[src/rtl/ip_codma_task_sched.sv]
// Task scheduler in front of a codma engine: queues {task,status} pointer pairs
// and launches them one at a time, supervising start, completion, abort and start timeout.
module ip_codma_task_sched #(
  parameter int DEPTH   = 4,
  parameter int TIMEOUT = 16
) (
  input  logic                       clk_i,
  input  logic                       reset_i,
  input  logic                       push_i,
  input  logic [31:0]                push_task_ptr_i,
  input  logic [31:0]                push_status_ptr_i,
  input  logic                       enable_i,
  input  logic                       abort_i,
  output logic                       full_o,
  output logic [$clog2(DEPTH+1)-1:0] count_o,
  output logic                       codma_start_o,
  output logic                       codma_stop_o,
  output logic [31:0]                codma_task_ptr_o,
  output logic [31:0]                codma_status_ptr_o,
  input  logic                       codma_busy_i,
  input  logic                       codma_irq_i,
  output logic                       done_o,
  output logic [15:0]                done_count_o,
  output logic                       drained_o,
  output logic                       overflow_o,
  output logic                       error_o
);

  localparam int AW = (DEPTH > 1) ? $clog2(DEPTH) : 1;
  localparam int CW = $clog2(DEPTH + 1);
  localparam int TW = $clog2(TIMEOUT + 1);

  // Handshake: push_i is a single-cycle request with no ready; a push that cannot be
  // taken is dropped and recorded in overflow_o. codma_start_o is a one-cycle strobe;
  // the codma acknowledges by raising codma_busy_i and completes via codma_irq_i or by
  // dropping codma_busy_i.
  typedef enum logic [2:0] {
    S_IDLE,
    S_LAUNCH,
    S_WAIT_BUSY,
    S_RUN,
    S_STOPPING,
    S_ERROR
  } state_t;

  state_t state;
  state_t state_next;

  logic [31:0]   task_mem   [DEPTH];
  logic [31:0]   status_mem [DEPTH];
  logic [AW-1:0] wr_ptr;
  logic [AW-1:0] rd_ptr;
  logic [CW-1:0] count;
  logic [TW-1:0] wait_cnt;
  logic [15:0]   done_count;
  logic          overflow;
  logic          pop;
  logic          is_full;
  logic          push_acc;
  logic          push_drop;
  logic          load_head;
  logic          done;
  logic          timeout_hit;

  assign pop         = (state == S_LAUNCH);
  assign is_full     = (count == CW'(DEPTH));
  // A full queue still accepts a push in the launch cycle because the head leaves then.
  assign push_acc    = push_i && !abort_i && (!is_full || pop);
  assign push_drop   = push_i && !abort_i && !push_acc;
  assign load_head   = (state == S_IDLE) && (state_next == S_LAUNCH);
  assign timeout_hit = (wait_cnt == TW'(TIMEOUT - 1));

  always_ff @(posedge clk_i or posedge reset_i) begin
    if (reset_i) begin
      state <= S_IDLE;
    end else begin
      state <= state_next;
    end
  end

  always_comb begin
    state_next = state;
    done       = 1'b0;
    case (state)
      S_IDLE: begin
        if (enable_i && (count != '0) && !abort_i) state_next = S_LAUNCH;
      end
      S_LAUNCH: begin
        state_next = abort_i ? S_STOPPING : S_WAIT_BUSY;
      end
      S_WAIT_BUSY: begin
        if (abort_i)           state_next = S_STOPPING;
        else if (codma_busy_i) state_next = S_RUN;
        else if (timeout_hit)  state_next = S_ERROR;
      end
      S_RUN: begin
        if (abort_i) begin
          state_next = S_STOPPING;
        end else if (codma_irq_i || !codma_busy_i) begin
          done       = 1'b1;
          state_next = S_IDLE;
        end
      end
      S_STOPPING: begin
        if (!codma_busy_i) state_next = S_IDLE;
      end
      S_ERROR: begin
        if (abort_i) state_next = S_IDLE;
      end
      default: state_next = S_IDLE;
    endcase
  end

  always_ff @(posedge clk_i or posedge reset_i) begin
    if (reset_i) begin
      wr_ptr <= '0;
      rd_ptr <= '0;
      count  <= '0;
    end else if (abort_i) begin
      wr_ptr <= '0;
      rd_ptr <= '0;
      count  <= '0;
    end else begin
      if (push_acc) wr_ptr <= wr_ptr + 1'b1;
      if (pop)      rd_ptr <= rd_ptr + 1'b1;
      case ({push_acc, pop})
        2'b10:   count <= count + 1'b1;
        2'b01:   count <= count - 1'b1;
        default: count <= count;
      endcase
    end
  end

  // Storage needs no reset: an entry is only read after it has been written.
  always_ff @(posedge clk_i) begin
    if (push_acc) begin
      task_mem[wr_ptr]   <= push_task_ptr_i;
      status_mem[wr_ptr] <= push_status_ptr_i;
    end
  end

  always_ff @(posedge clk_i or posedge reset_i) begin
    if (reset_i) begin
      codma_task_ptr_o   <= '0;
      codma_status_ptr_o <= '0;
    end else if (load_head) begin
      codma_task_ptr_o   <= task_mem[rd_ptr];
      codma_status_ptr_o <= status_mem[rd_ptr];
    end
  end

  always_ff @(posedge clk_i or posedge reset_i) begin
    if (reset_i) begin
      wait_cnt <= '0;
    end else if (state != S_WAIT_BUSY) begin
      wait_cnt <= '0;
    end else begin
      wait_cnt <= wait_cnt + 1'b1;
    end
  end

  always_ff @(posedge clk_i or posedge reset_i) begin
    if (reset_i) begin
      done_count <= '0;
      overflow   <= 1'b0;
    end else begin
      if (done)      done_count <= done_count + 16'd1;
      if (push_drop) overflow   <= 1'b1;
    end
  end

  assign full_o        = is_full;
  assign count_o       = count;
  assign codma_start_o = (state == S_LAUNCH);
  assign codma_stop_o  = (state == S_STOPPING);
  assign error_o       = (state == S_ERROR);
  assign done_o        = done;
  assign drained_o     = done && (count == '0);
  assign done_count_o  = done_count;
  assign overflow_o    = overflow;

endmodule

[config.mk]
export PLATFORM = ihp-sg13g2
export DESIGN_NAME = ip_codma_task_sched
export DESIGN_NICKNAME = d
export VERILOG_FILES = /design/src/rtl/ip_codma_task_sched.sv
export SDC_FILE = /design/constraint.sdc
export NUM_CORES = 1
export LEC_CHECK = 0
export CAP_MARGIN = 20
export CORE_MARGIN = 25
export CORE_UTILIZATION = 65
export CTS_BUF_LIST = sg13g2_buf_4 sg13g2_buf_8 sg13g2_buf_16
export DETAILED_ROUTE_END_ITERATION = 8
export DONT_BUFFER_PORTS = 1
export PLACE_DENSITY = 0.95
export REMOVE_ABC_BUFFERS = 1
export SLEW_MARGIN = 25
export SYNTH_ARGS = -nofsm -noshare
export SYNTH_HDL_FRONTEND = slang
export SYNTH_SLANG_ARGS = --single-unit
[constraint.sdc]
create_clock -name clk_i -period 5.21 [get_ports clk_i]
set_input_delay 1.042 -clock clk_i [delete_from_list [all_inputs] [get_ports clk_i]]
set_output_delay 1.042 -clock clk_i [all_outputs]
set_load 0.01 [all_outputs]
[ihp-sg13g2_excerpts/config.mk]
# Some lines of ihp-sg13g2/config.mk
# A value set with ?= is a default, which the design's own settings replace.
export DONT_USE_CELLS += \
sg13g2_lgcp_1 \
sg13g2_sighold \
sg13g2_slgcp_1 \
sg13g2_dfrbp_2
export IO_PLACER_V ?= Metal2
export IO_PLACER_H ?= Metal3
export MIN_ROUTING_LAYER    ?= Metal2
export MAX_ROUTING_LAYER    ?= Metal5
[ihp-sg13g2_excerpts/tech.lef]
# Some lines of ihp-sg13g2/lef/sg13g2_tech.lef
LAYER Metal1
  TYPE ROUTING ;
  DIRECTION HORIZONTAL ;
  PITCH 0.42 ;
  WIDTH 0.16 ;
END Metal1
LAYER Metal2
  TYPE ROUTING ;
  DIRECTION VERTICAL ;
  PITCH 0.48 ;
  WIDTH 0.20 ;
END Metal2
LAYER Metal3
  TYPE ROUTING ;
  DIRECTION HORIZONTAL ;
  PITCH 0.42 ;
  WIDTH 0.20 ;
END Metal3
LAYER Metal4
  TYPE ROUTING ;
  DIRECTION VERTICAL ;
  PITCH 0.48 ;
  WIDTH 0.20 ;
END Metal4
LAYER Metal5
  TYPE ROUTING ;
  DIRECTION HORIZONTAL ;
  PITCH 0.42 ;
  WIDTH 0.20 ;
END Metal5
# Some lines of ihp-sg13g2/lef/sg13g2_stdcell.lef
SITE CoreSite
  CLASS CORE ;
  SIZE 0.48 BY 3.78 ;
END CoreSite
[ihp-sg13g2_excerpts/setRC.tcl]
# Some lines of ihp-sg13g2/setRC.tcl
# kohm/um and pF/um, for estimates until the routed wires are extracted.
set_layer_rc -layer Metal2 -resistance 2.53519E-03 -capacitance 1.69121E-04
set_layer_rc -layer Metal3 -resistance 1.54329E-03 -capacitance 1.82832E-04
set_layer_rc -layer Metal4 -resistance 6.31424E-04 -capacitance 1.66454E-04
set_layer_rc -layer Metal5 -resistance 6.84051E-04 -capacitance 8.57431E-05
set_wire_rc -signal -resistance 2.07259E-03 -capacitance 1.73072E-04
set_wire_rc -clock -resistance 2.48603E-03 -capacitance 1.44812E-04
[ihp-sg13g2_excerpts/cells.lib]
/* Parts of the Liberty data used for synthesis and timing (excerpt, values as in the source). It
   holds, for a selection of cell families, the type with the most instances after synthesis of run
   1. Some cells of the worst setup path after layout of run 1 are included. Some of that path's
   arcs have their delay table, in full. The other tables are samples, cut to their first index
   points. Other cells, attributes and tables are omitted. */
/* ihp-sg13g2/lib/sg13g2_stdcell_typ_1p20V_25C.lib */
library (sg13g2_stdcell_typ_1p20V_25C) {
  delay_model : table_lookup;
  capacitive_load_unit (1,pf);
  leakage_power_unit : "1pW";
  time_unit : "1ns";
  voltage_unit : "1V";
  input_threshold_pct_fall : 50;
  input_threshold_pct_rise : 50;
  nom_temperature : 25;
  nom_voltage : 1.2;
  output_threshold_pct_fall : 50;
  output_threshold_pct_rise : 50;
  slew_lower_threshold_pct_fall : 20;
  slew_lower_threshold_pct_rise : 20;
  slew_upper_threshold_pct_fall : 80;
  slew_upper_threshold_pct_rise : 80;
  operating_conditions (sg13g2_stdcell_typ_1p20V_25C) {
    process : 1;
    temperature : 25;
    voltage : 1.2;
  }
  power_lut_template (POWER_7x7ds1) {
    variable_1 : input_transition_time;
    variable_2 : total_output_net_capacitance;
  }
  lu_table_template (TIMING_DELAY_7x7ds1) {
    variable_1 : input_net_transition;
    variable_2 : total_output_net_capacitance;
  }
  power_lut_template (passive_POWER_7x1ds1) {
    variable_1 : input_transition_time;
  }
  cell (sg13g2_buf_16) {
    area : 45.36;
    cell_leakage_power : 1385.39;
    pin (X) {
      direction : "output";
      function : "A";
    }
    pin (A) {
      direction : "input";
      capacitance : 0.0170499;
      rise_capacitance : 0.0173358;
      fall_capacitance : 0.016764;
    }
  }
  cell (sg13g2_dfrbpq_1) {
    area : 48.9888;
    cell_leakage_power : 510.516;
    pin (Q) {
      direction : "output";
      function : "IQ";
    }
    pin (CLK) {
      direction : "input";
      capacitance : 0.00276968;
      rise_capacitance : 0.00296935;
      fall_capacitance : 0.00253673;
      internal_power () {
        rise_power (passive_POWER_7x1ds1) {
          index_1 ("0.0186, 0.0966");
          values ( \
            "0.0110468, 0.0106605" \
          );
        }
      }
    }
    pin (D) {
      direction : "input";
      capacitance : 0.00141962;
      rise_capacitance : 0.00140953;
      fall_capacitance : 0.00142972;
    }
    pin (RESET_B) {
      direction : "input";
      capacitance : 0.00508666;
      rise_capacitance : 0.00509659;
      fall_capacitance : 0.00507838;
    }
    ff (IQ,IQN) {
      clear : "RESET_B'";
      clocked_on : "CLK";
      next_state : "D";
    }
  }
  cell (sg13g2_mux2_1) {
    area : 18.144;
    cell_leakage_power : 246.339;
    pin (X) {
      direction : "output";
      function : "(!S*A0)+(S*A1)";
      internal_power () {
        related_pin : "S";
        rise_power (POWER_7x7ds1) {
          index_1 ("0.0186, 0.0966");
          index_2 ("0.001, 0.0234, 0.039");
          values ( \
            "0.00907677, 0.00945737, 0.00948487", \
            "0.00898543, 0.00934673, 0.00940513" \
          );
        }
      }
    }
    pin (A0) {
      direction : "input";
      capacitance : 0.00278055;
      rise_capacitance : 0.00282301;
      fall_capacitance : 0.00273808;
    }
    pin (A1) {
      direction : "input";
      capacitance : 0.00288461;
      rise_capacitance : 0.0029269;
      fall_capacitance : 0.00284232;
    }
    pin (S) {
      direction : "input";
      capacitance : 0.00505031;
      rise_capacitance : 0.00509659;
      fall_capacitance : 0.00500403;
    }
  }
  cell (sg13g2_nand2_1) {
    area : 7.2576;
    pin (Y) {
      direction : "output";
      function : "!(A*B)";
      timing () {
        related_pin : "B";
        timing_sense : negative_unate;
        timing_type : combinational;
        cell_fall (TIMING_DELAY_7x7ds1) {
          index_1 ("0.0186, 0.0966, 0.174, 0.3294, 0.6408, 1.263, 2.5074");
          index_2 ("0.001, 0.0234, 0.039, 0.0648, 0.108, 0.18, 0.3");
          values ( \
            "0.0350609, 0.128175, 0.191859, 0.297118, 0.473446, 0.766725, 1.25585", \
            "0.0596944, 0.16506, 0.229528, 0.335047, 0.5114, 0.805367, 1.2942", \
            "0.0739712, 0.196359, 0.264002, 0.370969, 0.547623, 0.84148, 1.33094", \
            "0.0923331, 0.247586, 0.323694, 0.43819, 0.618674, 0.913244, 1.40263", \
            "0.116725, 0.327295, 0.421046, 0.55329, 0.750662, 1.05624, 1.54838", \
            "0.151386, 0.445147, 0.56843, 0.735453, 0.970356, 1.31214, 1.83084", \
            "0.202186, 0.606791, 0.781096, 1.00635, 1.30755, 1.72415, 2.31785" \
          );
        }
      }
    }
    pin (A) {
      direction : "input";
      capacitance : 0.00288593;
      rise_capacitance : 0.00292764;
      fall_capacitance : 0.00284422;
    }
    pin (B) {
      direction : "input";
      capacitance : 0.00297812;
      rise_capacitance : 0.00309603;
      fall_capacitance : 0.0028602;
    }
  }
  cell (sg13g2_nor2_1) {
    area : 7.2576;
    cell_leakage_power : 82.9235;
    pin (Y) {
      direction : "output";
      function : "!(A+B)";
    }
    pin (A) {
      direction : "input";
      capacitance : 0.00304068;
      rise_capacitance : 0.00301218;
      fall_capacitance : 0.00306918;
    }
    pin (B) {
      direction : "input";
      capacitance : 0.00291906;
      rise_capacitance : 0.00299277;
      fall_capacitance : 0.00284534;
    }
  }
  cell (sg13g2_nor4_1) {
    area : 10.8864;
    pin (Y) {
      direction : "output";
      function : "!(A+B+C+D)";
      timing () {
        related_pin : "D";
        timing_sense : negative_unate;
        timing_type : combinational;
        cell_rise (TIMING_DELAY_7x7ds1) {
          index_1 ("0.0186, 0.0966, 0.174, 0.3294, 0.6408, 1.263, 2.5074");
          index_2 ("0.001, 0.0234, 0.039, 0.0648, 0.108, 0.18, 0.3");
          values ( \
            "0.0712824, 0.340684, 0.524092, 0.827121, 1.33399, 2.17858, 3.58569", \
            "0.0957404, 0.36616, 0.550425, 0.854404, 1.36177, 2.2068, 3.61504", \
            "0.114737, 0.393262, 0.577371, 0.881373, 1.38924, 2.23396, 3.64324", \
            "0.142229, 0.450934, 0.636209, 0.939482, 1.44672, 2.29249, 3.70033", \
            "0.181979, 0.553765, 0.752806, 1.06226, 1.56895, 2.41377, 3.82111", \
            "0.239627, 0.705366, 0.941185, 1.28362, 1.81035, 2.65385, 4.05714", \
            "0.326447, 0.919395, 1.21411, 1.62979, 2.23262, 3.13332, 4.55137" \
          );
        }
      }
    }
    pin (A) {
      direction : "input";
      capacitance : 0.00298675;
      rise_capacitance : 0.0029524;
      fall_capacitance : 0.00302109;
    }
    pin (B) {
      direction : "input";
      capacitance : 0.003003;
      rise_capacitance : 0.00299387;
      fall_capacitance : 0.00301212;
    }
    pin (C) {
      direction : "input";
      capacitance : 0.00297233;
      rise_capacitance : 0.00298617;
      fall_capacitance : 0.00295848;
    }
    pin (D) {
      direction : "input";
      capacitance : 0.00283259;
      rise_capacitance : 0.00292446;
      fall_capacitance : 0.00274073;
    }
  }
}
# Yosys cells after proc, flatten, opt, wreduce, memory -nomap -nowiden
# Memories as Yosys holds them, arrays and structs flattened. A register that Yosys moved wholly into a read port is not among the register bits.
# Cells that the tools add are included.
[totals]
regBits = 32
input_bits = 71
memories = 2
mem_bits_rw = 256
output_inout_bits = 90
wordCells = 67
[op_classes]
add_sub_neg = 6
eq_ne = 11
muxes = 22
reduce_logical = 19
[memory_table]
columns = ["memory", "words", "word_bits", "read_ports", "rd_clocked_by_memory_dff", "wr", "line_no", "source"]
rows = [
  ["status_mem", 4, 32, 1, 1, 1, "50", "logic [31:0] status_mem [DEPTH];"],
  ["task_mem", 4, 32, 1, 1, 1, "49", "logic [31:0] task_mem [DEPTH];"],
]
[ops]
columns = ["operator", "count"]
rows = [
  ["$mux 3", 10],
  ["$pmux 3 s6", 1],
  ["$add 16x1->16 const B", 1],
  ["$eq 3x3->1 const B", 3],
  ["$mux 2", 4],
  ["$logic_and 1x1->1", 7],
  ["$eq 3x1->1 const B", 2],
  ["$eq 3x2->1 const B", 2],
  ["$logic_not 3->1", 2],
  ["$pmux 3 s2", 1],
  ["$reduce_bool 3->1", 2],
  ["$add 5x1->5 const B", 1],
  ["$eq 5x4->1 const B", 1],
  ["$mux 1", 5],
  ["$mux 5", 1],
  ["$add 2x1->2 const B", 2],
  ["$logic_not 1->1", 4],
  ["$reduce_bool 2->1", 2],
  ["$add 3x1->3 const B", 1],
  ["$ne 3x2->1 const B", 1],
  ["$sub 3x1->3 const B", 1],
  ["$eq 2x1->1 const B", 1],
  ["$eq 2x2->1 const B", 1],
  ["$logic_or 1x1->1", 2],
]

# Longest topological paths before layout
# Gate-level depths: netlist of run 1.
[logic_depth]
ltp_word = 7
mapped_depth = 11
depth_no_buf = 5

# Worst setup path before layout of run 1
# No wires, ideal clock.
[synth_timing]
path_kind = "input to output"
start = "in abort_i"
end = "out drained_o"
path_buffers = 2
path_slack_ns = 2.328
arrival_time_ns = 1.840
required_ns = 4.168
cell_stages = 4
cell_sequence = "buf_2 buf_1 nor4_1 nor2b_1"
[synth_between]
elab_chain_cells = 3
[synth_lines]
columns = ["item", "line_no", "source"]
rows = [
  ["start, declared", "13", "input logic abort_i,"],
  ["$mux 1", "97", "if (abort_i) begin"],
  ["$mux 1", "84", "case (state)"],
  ["net done_o", "22", "output logic done_o,"],
  ["$logic_and 1x1->1", "178", "assign drained_o = done && (count == '0);"],
  ["end, declared", "24", "output logic drained_o,"],
]
# The timed path passes the listed nets, and every way through them passes these cells.

# Final worst setup path of run 1
[layout_timing]
start = "in codma_irq_i"
end = "out drained_o"
[layout_between]
elab_chain_cells = 5
[layout_lines]
columns = ["item", "line_no", "source"]
rows = [
  ["start, declared", "21", "input logic codma_irq_i,"],
  ["$logic_or 1x1->1", "99", "end else if (codma_irq_i || !codma_busy_i) begin"],
  ["$mux 1", "99", ""],
  ["$mux 1", "97", ""],
  ["$mux 1", "84", ""],
  ["net done_o", "22", ""],
  ["$logic_and 1x1->1", "178", ""],
]
# The timed path passes the listed nets, and every way through them passes these cells.

# Use of the excerpt's cells after synthesis of run 1
[synth_cell_usage]
columns = ["cell_type", "count", "total_area_um2"]
rows = [
  ["dfrbpq_1", 352, 17244.1],
  ["mux2_1", 323, 5860.5],
  ["buf_16", 24, 1088.6],
  ["nor2_1", 17, 123.4],
  ["nand2_1", 15, 108.9],
  ["nor4_1", 2, 21.8],
  ["types not in the excerpt (24)", 187, 3824.8],
  ["all cells", 920, 28272.0],
]

# Slew, load and delay along the final worst setup path of run 1
# With extracted wires. A load is pins plus wire; the timer also models wire resistance, so a delay can differ from the table's value at that load.
[layout_path_start]
path_kind = "input to output"
port_arrival_ns = 1.0420
[layout_path_arcs]
columns = ["cell_type", "pins", "edges", "wire_delay_in_ns", "in_slew_ns", "fanout", "load_pF", "cell_delay_ns"]
rows = [
  ["nand2b_1", "A_N to Y", "rise to rise", 0.0000, 0.0001, 3, 0.0154, 0.0860],
  ["nand2_1", "B to Y", "rise to fall", 0.0002, 0.0720, 2, 0.0077, 0.0821],
  ["nor4_1", "D to Y", "fall to rise", 0.0000, 0.0705, 4, 0.0295, 0.4290],
  ["nor2b_1", "B_N to Y", "rise to rise", 0.0002, 0.5303, 1, 0.0135, 0.2595],
]
[layout_path_end]
arrival_time_ns = 1.8993
required_ns = 4.1680
path_slack_ns = 2.2687

==> summary.txt, run 1 <==
Drt
  – Metal2 wire length: 26.11 mm
  – DR vias/cell: 6.380
  – Antenna Nets Post-Route: 0
  – Iteration-0 DRC count of the detailed router: approximately 420
  – Wire length on Metal4: ~790 um
  – WL per Instance: approximately 38 um
  – WL final: between 40 and 50 mm
  – Via count: around 8000
  – Metal3 wire len: roughly 20 mm
  – Max Used Layer: Metal4
  – TritonRoute pass-1 iters: 4
  – Remaining DRCs: 0

Synthesis
  – Flops & latches, synth: approximately 350
  – Post-Synthesis Cells: 920
  – Synth Cell Area: around 28000 um2
  – Area contributors post-synth: dfrbpq_1 (61%), mux2_1 (21%), mux4_1 (8.6%)
  – Cell variety after synth: 30
  – Post-synthesis sequential area ratio: about three fifths
  – Post-synth top area share: between 60% and 70%
  – Synth warn: 1
  – Yosys top cell by area: dfrbpq_1
  – Mapped Avg Cell Area: 30.73 um2

Setup path
  – R2r setup slk: between 2 and 3 ns
  – CP Launch Type: input pin
  – Crit Path Class: in -> out
  – R2R Path Start: count_o[0]$_DFFE_PP0P_
  – Path depth of the worst reg2reg path: 8
  – CP arrival: 1.90 ns
  – CP required: about 4.2 ns
  – CP Capture Type: primary output
  – Worst R2R End: status_mem[1][31]$_DFFE_PP_
  – Highest fanout seen on the critical path: 4

Clock network
  – Clock root cell: buf_8
  – Clk sink count: about 350
  – CTS tree: built
  – H-tree depth: 3
  – Clock buffer depth: 3
  – Hold-fix buffers, CTS: 0
  – Skew-Pair Late Insertion Delay: approximately 0.32 ns
  – Resize count post-CTS: 0
  – Cts bufs inserted: 53
  – Post-CTS Setup Repair Bufs: 0
  – Clock transition at path regs: ~0.030 ns

STA
  – Setup TNS: 0 ns
  – Tcrit/Tclk final: approximately 56%
  – Max-fanout violation count: 0
  – Minimum clock period: ~3 ns
  – Count of pins over their slew limit: 0
  – Least-Margin Pin Slew: roughly 0.53 ns
  – Slew HR: approximately four fifths
  – Hold Slack: around 0.31 ns
  – Final Hold Viols: 0
  – Clock skew: 0.009585 ns
  – Setup Viol. Count Final: 0
  – Max Clk Rate: 340.0 MHz
  – RSZ-0062 raised after global routing: false

Floorplan
  – Initial Utilization: between 60% and 70%
  – Std-Cell Rows: between 50 and 60
  – DIE AREA: about 67000 um2
  – Tap Cells: 0
  – # IOs: 161
  – Die X-Extent: roughly 260 um
  – Placeable Area: between 40000 and 50000 um2
  – Die Y: approximately 260 um

Finish
  – Fillers: around 1400
  – Most common cell after layout, fill and taps aside: dfrbpq_1
  – Layout Utilization: between 70% and 80%
  – Area Overhead vs Synth: 11.74%
  – Layout cell share with drive strength beyond 1: between 4 and 5%
  – Final #Nets: approximately 1300
  – Commonest cells after routing, fill and taps aside: dfrbpq_1 (352), mux2_1 (323), tiehi (256)
  – Antenna diodes: 0

Pwr
  – Peak VDD IR: 3478 uV
  – Static Leak: around 950 nW
  – Cell Pwr Density: 291.4 nW/um2

GRT
  – Global-route wire length before repair: between 70 and 80 mm
  – Initial antenna violation count: 0
  – Vias in the first global route: about 8700
  – Aggregate global-route resource usage: under 10%
  – Largest net degree at the start of global routing: 16
  – GRT overflow: 0

Hold path
  – Hold WC Path Type: reg -> reg
  – Hold Path End: status_mem[1][19]$_DFFE_PP_
  – WHS Path Cells: 1
  – Beginning of the worst hold path: status_mem[1][19]$_DFFE_PP_

Status
  – Outcome: finished, final reports clean

Place
  – GPL Wtd Cong: 0.5212
  – I/O Buffers: 0
  – Post-DP HPWL: about 35 mm

Run
  – Max-cap violation count: 0
[flip-flops by register name (all words and copies together), names as in the netlist]
signal and count:
count_o 3, status_mem 128, rd_ptr 2, state 3
overflow_o 1, task_mem 128, done_count_o 16, codma_task_ptr_o 32
wait_cnt 5, codma_status_ptr_o 32, wr_ptr 2
[power by group]
group / internal (mW) / switching, mW
combinational: 0.917 / 0.435
sequential: 5.12 / 0.519
clock: 1.46 / 0.756
[cells in the mapped netlist]
library cell  number
or2_1              1
nand4_1            4
buf_2             14
nand2_1           15
xor2_1            10
o21ai_1            8
inv_4              1
nor3_2             1
mux4_1            64
or4_1              4
nand2b_1           3
nor2_1            17
nor2b_1            7
nor3_1             1
nor4_1             2
nor2_2             1
nand3_1            6
inv_1              7
mux2_1           323
buf_16            24
a21oi_1            2
tiehi              1
and2_1             7
buf_8              6
nand3b_1           1
and4_1             5
buf_1             13
buf_4              5
dfrbpq_1         352
xnor2_1           15
[metrics by stage]
stage                     instances  cell area (um2)  setup WS [ns]  total power, mW
after floorplan                1113            28600         0.8289            6.771
after global placement         1196            29200          2.299            6.895
after detailed placement       1196            29200          2.302            6.998
after CTS                      1253            31590          2.286            9.235
after global routing           1253            31590          2.190            9.501
final                          1253            31590          2.269            9.207
[area by class of cell]
type / count / area, um2 / share of cell area [%]
inverters: 8 / 48.99 / 0.1551
multi-input cells: 497 / 9448 / 29.90
clock buffers: 57 / 2390 / 7.564
repair buffers: 83 / 604.2 / 1.912
tie cells: 256 / 1858 / 5.881
flip-flops and latches: 352 / 17240 / 54.58
[per-layer routing]
| layer | vias to the layer above | GRT usage (%) |
|---|---|---|
| Metal1 | 4139 | - |
| Metal2 | 3751 | 23.73 |
| Metal3 | 104 | 14.02 |
| Metal4 | 0 | 0.09799 |
| Metal5 | - | 0 |
[critical path, cell delays in order]
cell and delay, ns:
nand2b_1 0.09, nand2_1 0.08, nor4_1 0.43, nor2b_1 0.26
[worst max-delay path by stage]
stage | startpoint | end | slack, ns | depth (start not counted)
3_5_place_dp | codma_irq_i | drained_o | 2.30 | 4
3_3_place_gp | codma_irq_i | drained_o | 2.30 | 4
6_report | codma_irq_i | drained_o | 2.27 | 4
5_1_grt | codma_irq_i | drained_o | 2.19 | 4
2_1_floorplan | abort_i | codma_status_ptr_o[0]$_DFFE_PP0P_ | 0.83 | 3
4_1_cts | codma_irq_i | drained_o | 2.29 | 4
[logic make-up after synthesis]
| family | count (synthesis) | synth area share [%] |
|---|---|---|
| buf+inv | 70 | 5.564 |
| compound gates | 10 | 0.3209 |
| simple gates | 75 | 2.458 |
| mux | 387 | 29.35 |
| other cells | 1 | 0.02567 |
| xor+xnor | 25 | 1.284 |
| flops | 352 | 60.99 |
Note: power is estimated with default switching activity, not from simulation.
==> run 2: changes to the inputs <==
- CORE_UTILIZATION: 65 -> 56
- PLACE_DENSITY: 0.95 -> 0.89
- clock period: 5.21 -> 2.5 ns (I/O delays scaled with it)
==> summary.txt, run 2 (same netlist as run 1, synthesis figures left out) <==
STA
  – Final Hold Viols: 0 (unchanged)
  – Clock skew: 0.01074 ns (+0.001159 ns)
  – Setup Viol. Count Final: 0 (unchanged)
  – Count of pins over their slew limit: 0 (unchanged)
  – Max-fanout violation count: 0 (unchanged)
  – Tcrit/Tclk final: between 70% and 80%
  – Slew HR: 82.05% (+3.2 points)
  – Minimum clock period: ~1.9 ns
  – RSZ-0062 raised after global routing: false
  – Least-Margin Pin Slew: 0.4501 ns (-0.08026 ns)
  – Max Clk Rate: approximately 530 MHz

Setup path
  – CP required: 2.70 ns (-1.47 ns)
  – Crit Path Class: reg -> reg
  – CP peak stage delay: 0.36 ns (-0.07 ns)
  – Crit-path slowest cell: or4_1
  – R2r setup slk: 0.62 ns (-2.23 ns)
  – R2R Path Start: count_o[0]$_DFFE_PP0P_
  – Crit. Startpoint: count_o[0]$_DFFE_PP0P_
  – Highest fanout seen on the critical path: 8 (+4)
  – Setup crit end: task_mem[0][16]$_DFFE_PP_
  – Path depth of the worst reg2reg path: 7 (-1)
  – CP arrival: 2.08 ns (+0.18 ns)
  – Critical path cell sequence: nor2_2 -> nand2_1 -> o21ai_1 -> or4_1 -> buf_8 -> buf_1 -> mux2_1
  – CP Launch Type: flip-flop
  – Worst R2R End: task_mem[0][16]$_DFFE_PP_
  – CP Capture Type: flip-flop

Clock network
  – Clock root cell: buf_8
  – Cts bufs inserted: 53 (unchanged)
  – Clock transition at path regs: 0.03 ns (about the same)
  – Clk sink count: 352 (unchanged)
  – Post-CTS Setup Repair Bufs: 0 (unchanged)
  – Skew-Pair Late Insertion Delay: 0.32 ns (about the same)
  – Resize count post-CTS: 0 (unchanged)
  – H-tree depth: 3 (unchanged)
  – Hold-fix buffers, CTS: 0 (unchanged)
  – Clock buffer depth: 3 (unchanged)
  – CTS tree: built

Drt
  – TritonRoute pass-1 iters: 4 (unchanged)
  – WL final: 46.94 mm (-0.41%)
  – Iteration-0 DRC count of the detailed router: 440 (+5.5%)
  – Wire length on Metal4: 321 um (-59%)
  – Metal3 wire len: 21.34 mm (+5.5%)
  – DR vias/cell: 6.204 (-2.8%)
  – Antenna Nets Post-Route: 0 (unchanged)
  – Remaining DRCs: 0 (unchanged)
  – Via count: 7867 (-1.6%)
  – Metal2 wire length: 25.26 mm (-3.3%)
  – WL per Instance: 37.02 um (-1.6%)

Finish
  – Commonest cells after routing, fill and taps aside: dfrbpq_1 (352), mux2_1 (323), tiehi (256)
  – Layout cell share with drive strength beyond 1: 6.230% (+1.4 points)
  – Layout Utilization: 63.61% (-11 points)
  – Top flop regs: status_mem: 128 flops, task_mem: 128 flops
  – Fin area: 31800 um2 (+0.65%)
  – Area Overhead vs Synth: 12.48%
  – Final #Nets: 1337 (+1.1%)
  – Most common cell after layout, fill and taps aside: dfrbpq_1
  – Antenna diodes: 0 (unchanged)

Pwr
  – Psw: 3.534 mW (+110%)
  – Internal power: 15.64 mW (+110%)
  – Comb power frac: 14.7% (about the same)
  – Sw Share: 18.43% (-0.13 points)
  – Clock Power Share: 24.2% (+0.2 points)
  – Reg power frac: 61.1% (-0.2 points)
  – Static Leak: 1405 nW (+48%)
  – Peak VDD IR: 6489 uV (+87%)
  – Cell Pwr Density: 602.9 nW/um2 (+110%)

Place
  – Post-DP HPWL: 35.25 mm (+1.7%)
  – DP Area: 29410 um2 (+0.71%)
  – I/O Buffers: 0 (unchanged)
  – GPL Wtd Cong: 0.5252 (+0.77%)

Floorplan
  – Placeable Area: 49990 um2 (+18%)
  – Die X-Extent: 274.7 um (+6.2%)
  – Tap Cells: 0 (unchanged)
  – Die Y: 274.7 um (+6.2%)
  – Std-Cell Rows: 59 (+9.3%)
  – # IOs: 161 (unchanged)
  – DIE AREA: 75450 um2 (+13%)
  – Initial Utilization: 56.55% (-10 points)

GRT
  – Initial antenna violation count: 0 (unchanged)
  – GRT overflow: 0 (unchanged)
  – Largest net degree at the start of global routing: 16 (unchanged)
  – Aggregate global-route resource usage: 8.104% (-1.1 points)
  – Vias in the first global route: 8863 (+1.5%)
  – Global-route wire length before repair: 71.02 mm (+0.74%)

Hold path
  – Hold WC Path Type: in -> reg

Run
  – Max-cap violation count: 0 (unchanged)

Status
  – Outcome: finished, final reports clean
## run 2: changes by cell type in the layout (fill, tap and decap cells not counted)
cell   previous run  this run
buf_1            82        79
buf_2             1        12
buf_4             0         4
buf_8             9        12
## run 2: power groups by stage
| stage | Combinational [mW] | Sequential [mW] | Clock [mW] |
|---|---|---|---|
| detailed placement | 2.77 | 11.8 | 0 |
| global placement | 2.68 | 11.7 | 0 |
| CTS | 2.82 | 11.8 | 4.68 |
| global route | 3.04 | 11.9 | 4.87 |
| floorplan | 2.64 | 11.5 | 0 |
| finish | 2.81 | 11.7 | 4.64 |
## run 2: cell type report
cell class	instances	area (um2)
tie cells	256	1858
inverters	8	48.99
flip-flops and latches	352	17240
repair buffers	98	811.0
fillers	2087	18190
multi-input cells	497	9448
clock buffers	57	2390
## run 2: worst max-delay path: cells and delay by family, from the launching register on
family	cells	cell delay (ns)
AOI/OAI and AO/OA	1	0.31
buffers and inverters	2	0.40
DFF	1	0.26
muxes	1	0.21
and+or+nand+nor	3	0.59
## run 2: worst min-delay path by stage
stage          slack (ns)                  start                     end  cells after the start
5_1_grt              0.21                abort_i  count_o[0]$_DFFE_PP0P_                      1
6_report             0.24                abort_i  count_o[0]$_DFFE_PP0P_                      1
3_3_place_gp         0.30  wait_cnt[0]$_DFF_PP0_   wait_cnt[0]$_DFF_PP0_                      1
2_1_floorplan        0.28  wait_cnt[0]$_DFF_PP0_   wait_cnt[0]$_DFF_PP0_                      1
4_1_cts              0.22                abort_i  count_o[0]$_DFFE_PP0P_                      1
3_5_place_dp         0.31  wait_cnt[0]$_DFF_PP0_   wait_cnt[0]$_DFF_PP0_                      1
## run 2: through the flow
step | power (mW) | setup WS [ns] | cells | setup TNS [ns] | hold slack [ns]
after floorplan | 14.11 | -1.339 | 1113 | -86.84 | 0.2819
after global placement | 14.42 | 0.7121 | 1211 | 0 | 0.2988
after detailed placement | 14.59 | 0.6338 | 1211 | 0 | 0.3076
after CTS | 19.28 | 0.6028 | 1268 | 0 | 0.2171
after global routing | 19.85 | 0.4616 | 1268 | 0 | 0.2056
final | 19.17 | 0.6172 | 1268 | 0 | 0.2425
## run 2: metal layers
layer	vias to the layer above	track usage (%)	share of wire, %
Metal1	4157	-	-
Metal2	3631	19.55	54
Metal3	73	13.41	45
Metal4	6	0.04492	0.68
Metal5	-	0	0.019
